`config.mk`:
```
export PLATFORM = asap7
export DESIGN_NAME = sauria_tile_pointer_sequencer
export DESIGN_NICKNAME = d
export VERILOG_FILES = /design/src/rtl/sauria_tile_pointer_sequencer.sv
export SDC_FILE = /design/constraint.sdc
export NUM_CORES = 2
export LEC_CHECK = 0
export ABC_AREA = 1
export BUFFER_PORTS_ARGS = -buffer_cell BUFx2_ASAP7_75t_R
export CORE_ASPECT_RATIO = 0.75
export CORE_MARGIN = 1
export CORE_UTILIZATION = 50
export CORNER = WC
export DETAILED_ROUTE_END_ITERATION = 16
export PLACE_DENSITY = 0.77
export SYNTH_ARGS = -nofsm -noshare
export SYNTH_HDL_FRONTEND = slang
export SYNTH_SLANG_ARGS = --single-unit
export TNS_END_PERCENT = 1
```
`constraint.sdc`:
```
# times in ps, capacitances in fF
create_clock -name clk -period 665 [get_ports clk]
set_input_delay 66.5 -clock clk [delete_from_list [all_inputs] [get_ports clk]]
set_output_delay 66.5 -clock clk [all_outputs]
set_load 2 [all_outputs]
```
`src/rtl/sauria_tile_pointer_sequencer.sv`:
```
// Walks a 4-D (x, y, c, k) tile space in a programmable loop order and emits per-tensor offsets.
// Optional tile_idx output is enabled by defining SAURIA_PTRGEN_TILE_COUNT_EN.
module sauria_tile_pointer_sequencer #(
  parameter int CNT_W  = 16,
  parameter int ADDR_W = 32
) (
  input  logic              clk,
  input  logic              rst,
  input  logic              start,
  input  logic [CNT_W-1:0]  x_lim,
  input  logic [CNT_W-1:0]  y_lim,
  input  logic [CNT_W-1:0]  c_lim,
  input  logic [CNT_W-1:0]  k_lim,
  input  logic [ADDR_W-1:0] ifm_x_step,
  input  logic [ADDR_W-1:0] ifm_y_step,
  input  logic [ADDR_W-1:0] ifm_c_step,
  input  logic [ADDR_W-1:0] ps_x_step,
  input  logic [ADDR_W-1:0] ps_y_step,
  input  logic [ADDR_W-1:0] ps_k_step,
  input  logic [ADDR_W-1:0] w_c_step,
  input  logic [ADDR_W-1:0] w_k_step,
  input  logic [1:0]        loop_order,
  output logic              ptr_valid,
  input  logic              ptr_ready,
  output logic [ADDR_W-1:0] ifmaps_offset,
  output logic [ADDR_W-1:0] psums_offset,
  output logic [ADDR_W-1:0] weights_offset,
  output logic              ifmaps_change,
  output logic              psums_change,
  output logic              weights_change,
  output logic              last_iter,
`ifdef SAURIA_PTRGEN_TILE_COUNT_EN
  output logic [31:0]       tile_idx,
`endif
  output logic              busy,
  output logic              done
);

  localparam logic [1:0] ST_IDLE = 2'd0;
  localparam logic [1:0] ST_RUN  = 2'd1;
  localparam logic [1:0] ST_DONE = 2'd2;

  logic [1:0]        state;
  logic [CNT_W-1:0]  xl, yl, cl, kl;
  logic [ADDR_W-1:0] s_ifm_x, s_ifm_y, s_ifm_c, s_ps_x, s_ps_y, s_ps_k, s_w_c, s_w_k;
  logic [1:0]        ord;
  logic [CNT_W-1:0]  x, y, c, k;
  logic [CNT_W-1:0]  x_n, y_n, c_n, k_n;
  logic [ADDR_W-1:0] ifm_x_cnt, ifm_y_cnt, ifm_c_cnt, ps_x_cnt, ps_y_cnt, ps_k_cnt, w_c_cnt, w_k_cnt;
  logic              xw, yw, cw, kw, xyw;
  logic              en_xy, en_c, en_k, step_x, step_y;

  assign ptr_valid      = (state == ST_RUN);
  assign busy           = (state != ST_IDLE);
  assign done           = (state == ST_DONE);
  assign ifmaps_offset  = ifm_x_cnt + ifm_y_cnt + ifm_c_cnt;
  assign psums_offset   = ps_x_cnt + ps_y_cnt + ps_k_cnt;
  assign weights_offset = w_c_cnt + w_k_cnt;

  assign xw  = (x == xl);
  assign yw  = (y == yl);
  assign cw  = (c == cl);
  assign kw  = (k == kl);
  assign xyw = xw & yw;
  assign last_iter = ptr_valid & xyw & cw & kw;

  // A group steps only when every group inside it has wrapped in the selected order.
  always_comb begin
    en_xy = 1'b0;
    en_c  = 1'b0;
    en_k  = 1'b0;
    case (ord)
      2'd0: begin en_xy = 1'b1; en_c = xyw; en_k = xyw & cw; end
      2'd1: begin en_c = 1'b1; en_k = cw; en_xy = cw & kw; end
      2'd2: begin en_k = 1'b1; en_c = kw; en_xy = kw & cw; end
      default: begin en_c = 1'b1; en_xy = cw; en_k = cw & xyw; end
    endcase
    step_x = en_xy;
    step_y = en_xy & xw;
    x_n = x;
    y_n = y;
    c_n = c;
    k_n = k;
    if (step_x) x_n = xw ? '0 : x + CNT_W'(1);
    if (step_y) y_n = yw ? '0 : y + CNT_W'(1);
    if (en_c)   c_n = cw ? '0 : c + CNT_W'(1);
    if (en_k)   k_n = kw ? '0 : k + CNT_W'(1);
  end

  always_ff @(posedge clk) begin
    if (rst) begin
      state <= ST_IDLE;
      xl <= '0; yl <= '0; cl <= '0; kl <= '0;
      s_ifm_x <= '0; s_ifm_y <= '0; s_ifm_c <= '0;
      s_ps_x <= '0; s_ps_y <= '0; s_ps_k <= '0;
      s_w_c <= '0; s_w_k <= '0;
      ord <= '0;
      x <= '0; y <= '0; c <= '0; k <= '0;
      ifm_x_cnt <= '0; ifm_y_cnt <= '0; ifm_c_cnt <= '0;
      ps_x_cnt <= '0; ps_y_cnt <= '0; ps_k_cnt <= '0;
      w_c_cnt <= '0; w_k_cnt <= '0;
      ifmaps_change <= 1'b1; psums_change <= 1'b1; weights_change <= 1'b1;
`ifdef SAURIA_PTRGEN_TILE_COUNT_EN
      tile_idx <= '0;
`endif
    end else begin
      case (state)
        ST_IDLE: if (start) begin
          state <= ST_RUN;
          xl <= x_lim; yl <= y_lim; cl <= c_lim; kl <= k_lim;
          s_ifm_x <= ifm_x_step; s_ifm_y <= ifm_y_step; s_ifm_c <= ifm_c_step;
          s_ps_x <= ps_x_step; s_ps_y <= ps_y_step; s_ps_k <= ps_k_step;
          s_w_c <= w_c_step; s_w_k <= w_k_step;
          ord <= loop_order;
          x <= '0; y <= '0; c <= '0; k <= '0;
          ifm_x_cnt <= '0; ifm_y_cnt <= '0; ifm_c_cnt <= '0;
          ps_x_cnt <= '0; ps_y_cnt <= '0; ps_k_cnt <= '0;
          w_c_cnt <= '0; w_k_cnt <= '0;
          ifmaps_change <= 1'b1; psums_change <= 1'b1; weights_change <= 1'b1;
`ifdef SAURIA_PTRGEN_TILE_COUNT_EN
          tile_idx <= '0;
`endif
        end
        ST_RUN: if (ptr_ready) begin
`ifdef SAURIA_PTRGEN_TILE_COUNT_EN
          tile_idx <= tile_idx + 32'd1;
`endif
          if (last_iter) begin
            state <= ST_DONE;
          end else begin
            x <= x_n; y <= y_n; c <= c_n; k <= k_n;
            if (step_x) begin
              ifm_x_cnt <= xw ? '0 : ifm_x_cnt + s_ifm_x;
              ps_x_cnt  <= xw ? '0 : ps_x_cnt + s_ps_x;
            end
            if (step_y) begin
              ifm_y_cnt <= yw ? '0 : ifm_y_cnt + s_ifm_y;
              ps_y_cnt  <= yw ? '0 : ps_y_cnt + s_ps_y;
            end
            if (en_c) begin
              ifm_c_cnt <= cw ? '0 : ifm_c_cnt + s_ifm_c;
              w_c_cnt   <= cw ? '0 : w_c_cnt + s_w_c;
            end
            if (en_k) begin
              ps_k_cnt <= kw ? '0 : ps_k_cnt + s_ps_k;
              w_k_cnt  <= kw ? '0 : w_k_cnt + s_w_k;
            end
            ifmaps_change  <= (x_n != x) | (y_n != y) | (c_n != c);
            psums_change   <= (x_n != x) | (y_n != y) | (k_n != k);
            weights_change <= (c_n != c) | (k_n != k);
          end
        end
        default: state <= ST_IDLE;
      endcase
    end
  end

endmodule

```
=== Word-level counts from Yosys, hierarchy flattened ===
Cells that the tools add are included.
W data, S select, Z words.

* Bitwise gates (word level): 11
* $add $sub $neg: 17
* Equal/unequal tests: 20
* Multiplexer cells: 79
* Reduce and logical (&&, ||, !) cells: 12

{| class="wikitable"
|+ Operators by type and width
! cell !! number
|-
| $mux W32 || 33
|-
| $pmux W32 S2 || 8
|-
| $add A32 B32 Y32 || 13
|-
| $mux W16 || 17
|-
| $pmux W16 S2 || 4
|-
| $add A16 B1 Y16 const B || 4
|-
| $eq A16 B16 Y1 || 4
|-
| $ne A16 B16 Y1 || 4
|-
| $reduce_and A5 Y1 || 4
|-
| $ne A2 B1 Y1 const B || 6
|-
| $pmux W1 S2 || 6
|-
| $and A1 B1 Y1 || 7
|-
| $mux W1 || 7
|-
| $mux W2 || 3
|-
| $eq A2 B1 Y1 const B || 2
|-
| $eq A2 B2 Y1 const B || 2
|-
| $logic_not A2 Y1 || 2
|-
| $ne A2 B2 Y1 const B || 2
|-
| $or A1 B1 Y1 || 4
|-
| $pmux W2 S2 || 1
|-
| $reduce_and A4 Y1 || 1
|-
| $reduce_bool A2 Y1 || 2
|-
| $reduce_and A3 Y1 || 1
|-
| $reduce_and A2 Y1 || 1
|-
| $reduce_or A2 Y1 || 1
|}

* Flip-flop bits (word level): 647
* Output and inout bits: 103

=== Logic depth before layout (Yosys ltp) ===
* Word-level depth: 11
* Depth in mapped cells: 17

=== Least setup slack after synthesis ===
No wires, ideal clock.

* Kind: reg2out
* Start: register ifm_y_cnt[2]
* End: output ifmaps_offset[31]
* Arrival: 689.3 ps
* Stages on the path, launching flop included: 14
* Data required time: 598.5 ps
* Slack: -90.8 ps
* Path through: DFFHQNx1 INVx1 FAx1 FAx1 AOI21x1 MAJx2 NAND2x1 AOI21x1 OAI21x1 NAND2x1 AND2x2 OAI21x1 AOI21x1 XOR2x2

* Word-level cells in the longest chain between the ends: 2

{| class="wikitable"
|+ RTL lines
! element !! RTL line !! text
|-
| start, declared || 49 || <nowiki>logic [ADDR_W-1:0] ifm_x_cnt, ifm_y_cnt, ifm_c_cnt, ps_x_cnt, ps_y_cnt, ps_k_cnt, w_c_cnt, w_k_cnt;</nowiki>
|-
| start signal, assigned || 137 || <nowiki>ifm_y_cnt <= yw ? '0 : ifm_y_cnt + s_ifm_y;</nowiki>
|-
| $add A32 B32 Y32 (2 in a row) || 56 || <nowiki>assign ifmaps_offset = ifm_x_cnt + ifm_y_cnt + ifm_c_cnt;</nowiki>
|-
| end, declared || 25 || <nowiki>output logic [ADDR_W-1:0] ifmaps_offset,</nowiki>
|}

Every way passes these cells.

=== Final worst setup path ===
* Start: register ps_x_cnt[4]
* End: output psums_offset[31]

* Word-level cells in the longest chain between the ends: 2

{| class="wikitable"
|+ RTL lines
! element !! RTL line !! text
|-
| start, declared || 49 ||
|-
| start signal, assigned || 134 || <nowiki>ps_x_cnt <= xw ? '0 : ps_x_cnt + s_ps_x;</nowiki>
|-
| $add A32 B32 Y32 (2 in a row) || 57 || <nowiki>assign psums_offset = ps_x_cnt + ps_y_cnt + ps_k_cnt;</nowiki>
|-
| end, declared || 26 || <nowiki>output logic [ADDR_W-1:0] psums_offset,</nowiki>
|}

Every way passes these cells.

==> results.py <==
metrics = {
    "timing": {
        "hold_viol": 0,
        "hold_slack_ps": 10.5,
        "setup_violations": 71,
        "fin_skew_ps": 14.6,
        "rsz0062_at_grt": "yes",
        "drv_slew": 0,
        "max_freq_mhz": 1160,
        "relSlewSlack": 0.184,
        "fin_ws_ps": -195,
        "fin_crit_sh": 1.29,
        "tightest_slew_ps": 261,
        "fin_crit_ps": 860,
    },
    "min_path": {
        "min_path_type": "in2reg",
    },
    "clocking": {
        "cts.sinks": 647,
        "cts_max_path_buffers": 3,
        "clk_latency_ps": 124,
        "cts_tree": "done",
        "htreeDepth": 2,
        "cts_buffers": 39,
        "clock-root-buffer": "BUFx16f",
        "cts.clk_slew.worst_paths_ps": 23,
    },
    "routing": {
        "via_per_inst": 7.52,
        "ant_nets": 0,
        "drt-initial-drc-count": 1066,
        "drc_errors": 0,
        "wl_mm": 19.0,
        "vias": 59400,
        "drt-pass1-iter-count": 7,
        "routedWlPerCell_um": 2.40,
    },
    "die": {
        "die_area_um2": 1660,
        "rows": 123,
        "pin_count": 429,
        "start_util": 0.505,
        "die_x_um": 46.7,
        "fp.dieH_um": 35.5,
        "core_area_um2": 1480,
    },
    "synth": {
        "synth.top_cell.area_share": 0.252,
        "syn_area_um2": 748,
        "avgSynthCellArea_um2": 0.119,
        "synth_fp_nets": 6684,
        "synth_top_area_cell": "DFFHQNx1",
        "syn-instance-count": 6283,
        "ys_warn_count": 1,
        "ys_seq_area_frac": 0.252,
        "ys.flop_type": "DFFHQNx1",
        "ys_async_sr_fraction": 0,
        "synth.distinct_cells": 43,
        "synthTopCellsByArea": "DFFHQNx1 (25%), XOR2x2 (9.0%), AOI21x1 (8.7%), OA21x2 (7.5%), NOR2x1 (7.3%)",
        "ys_seq_elements": 647,
    },
    "final_layout": {
        "postLayoutCoreUtil": 0.590,
        "drive_gt1_frac": 0.446,
        "syn_to_final_growth_pct": 16.8,
        "instances_no_fill": 7898,
        "layout.nets": 7965,
        "final_design_area_no_fill_um2": 874,
        "diodes": 0,
    },
    "global_route": {
        "grt_max_degree": 81,
        "m4_usage": 0.0293,
        "busiest_layer": "M2",
        "grt_first_pass_wirelength_mm": 28.6,
        "gr-total-overflow": 0,
        "grtUsagem2": 0.318,
        "grt_pass1_vias": 53800,
        "grtUsagem3": 0.278,
        "grtUsageTotal": 0.134,
    },
    "placed_design": {
        "port_buffers": 428,
        "dpl_cell_area_um2": 809,
        "gp_congestion": 0.624,
        "dpl.hpwl_mm": 14.9,
        "place_inst": 7278,
    },
    "critical_path": {
        "cpMostUsedCell": "NOR2x1",
        "crit_path_top_delay_cell": "FAx1",
        "critPathMaxFanout": 3,
        "critPathArrivalTime_ps": 793,
        "crit_chain": "INVx2 -> FAx1 -> INVx1 -> NAND2x1 -> NAND2x1 -> NOR2x1 -> AO21x1 -> AND2x2 -> OAI22x1 -> NOR2x1 -> OAI21x1 -> AOI21x1 -> NOR2x1 -> OA21x2 -> XOR2x2 -> BUFx6f",
        "start_kind": "register",
        "cp-end-kind": "primary output",
        "slowest_delay_ps": 102,
        "worstPathRequired_ps": 599,
        "criticalPathCategory": "reg2out",
    },
    "power": {
        "leakage_nw": 12000,
        "ir_drop_mv": 2.37,
        "p_per_area_nw_per_um2": 3190,
    },
    "flow_run": {
        "max-cap-violations": 0,
    },
    "run_status": {
        "status": "finished with violations",
        "violations": "negative setup slack",
    },
}
kinds of logic (layout without fill, tap and decap cells):
kind of cell / after synthesis / in the layout / share of synthesized area
AOI/OAI and AO/OA: 2006 / 2006 / 0.291
and+or+nand+nor: 1855 / 1855 / 0.225
buffers and inverters: 1030 / 2337 / 0.0711
DFF: 647 / 647 / 0.252
xor gates and xnor gates: 597 / 597 / 0.128
adders and majority gates: 148 / 148 / 0.0333
stage by stage:
stage	setup TNS, ps	setup WS, ps	power, mW
after floorplan	-5748	-71.3	1.70
after global placement	-963	-61.8	1.86
after detailed placement	-1302	-66.8	1.87
after CTS	-8712	-197	2.78
after global routing	-10784	-233	2.86
final	-8128	-195	2.79
critical path, delay by kind of cell (launching register included):
kind	cells	cell delay, ps
XOR/XNOR	1	41
adder cells (fa/ha/maj)	1	102
buffers and inverters	3	85
AND/OR/NAND/NOR	6	175
AO/OA/AOI/OAI	5	177
flip-flops	1	87
synthesized netlist by cell type, drive strengths merged, types with 3 or more instances:
cell	number
OAI22	25
AO21	508
INV	798
XOR2	422
NOR2	630
AO22	36
OA211	16
AND4	15
MAJ	73
AND3	100
XNOR2	175
AOI22	13
AO221	26
AOI211	33
AO211	3
OA21	553
NOR3	13
OR4	12
BUF	232
AOI21	561
NAND2	379
OR5	3
AND2	508
OR2	44
AO32	5
FA	75
OAI21	209
AOI221	18
DFFHQN	647
NAND3	51
OR3	99
routing by layer:
| layer | wire length (um) | vias up |
|---|---|---|
| M3 | 9210 | 3619 |
| M5 | 654 | 4 |
| M1 | - | 22900 |
| M6 | 1 | 0 |
| M4 | 2060 | 505 |
| M7 | 0 | - |
| M2 | 7040 | 32300 |
cells in the final DEF, fill, tap and decap left out, types with 44 or more instances in the layout:
cell,count
BUFx2,1385
INVx1,770
DFFHQNx1,647
NOR2x1,625
AOI21x1,561
OA21x2,553
AND2x2,508
AO21x1,505
XOR2x2,421
NAND2x1,370
OAI21x1,209
XNOR2x2,175
AND3x1,99
OR3x1,99
FAx1,75
MAJx2,73
NAND3x1,47
OR2x2,44
timing repair:
action	in CTS	in global routing
hold buffers	547	0
gates resized for setup	45	58
gates cloned	0	0
endpoints found under the setup margin	128	302
hold endpoints to repair	333	0
pin swaps	17	25
setup buffers	3	3
power breakdown:
| part | leakage, nW | switching [mW] | internal, mW |
|---|---|---|---|
| clock | 463 | 0.351 | 0.531 |
| sequential | 1730 | 0.0671 | 1.00 |
| combinational | 9830 | 0.424 | 0.400 |
| total | 12000 | 0.842 | 1.93 |
path summary, 6_finish.rpt:
path | slack, ps | startpoint | cells past startpoint | endpoint
worst max register to register | -6 | x[0]$_SDFFE_PP0P_ | 13 | k[1]$_SDFFE_PP0P_
worst max-delay path | -195 | ps_x_cnt[4]$_SDFFE_PP0P_ | 16 | psums_offset[31]
worst min register to register | 93 | ifm_y_cnt[31]$_SDFFE_PP0P_ | 1 | ifm_y_cnt[31]$_SDFFE_PP0P_
worst min-delay path | 10 | ps_k_step[12] | 3 | s_ps_k[12]$_SDFFE_PP0P_
registers in the layout (all words and copies together), names as in the netlist, 32 cells and up:
register and cells:
s_ps_y 32, s_ifm_x 32, ps_x_cnt 32, s_w_c 32, ps_k_cnt 32, ps_y_cnt 32
s_ps_k 32, w_k_cnt 32, s_ifm_y 32, s_ifm_c 32, ifm_x_cnt 32, ifm_y_cnt 32
ifm_c_cnt 32, s_w_k 32, s_ps_x 32, w_c_cnt 32
layout make-up:
cell class,count,area (um^2)
well taps,308,8.98
fillers,7200,607
clock inverters,17,2.29
repair buffers,1472,112
clock buffers,50,19.4
flip-flops and latches,647,189
multi-input cells,4606,507
inverters,798,35.5
No activity file was read; power rests on OpenSTA's default activity.
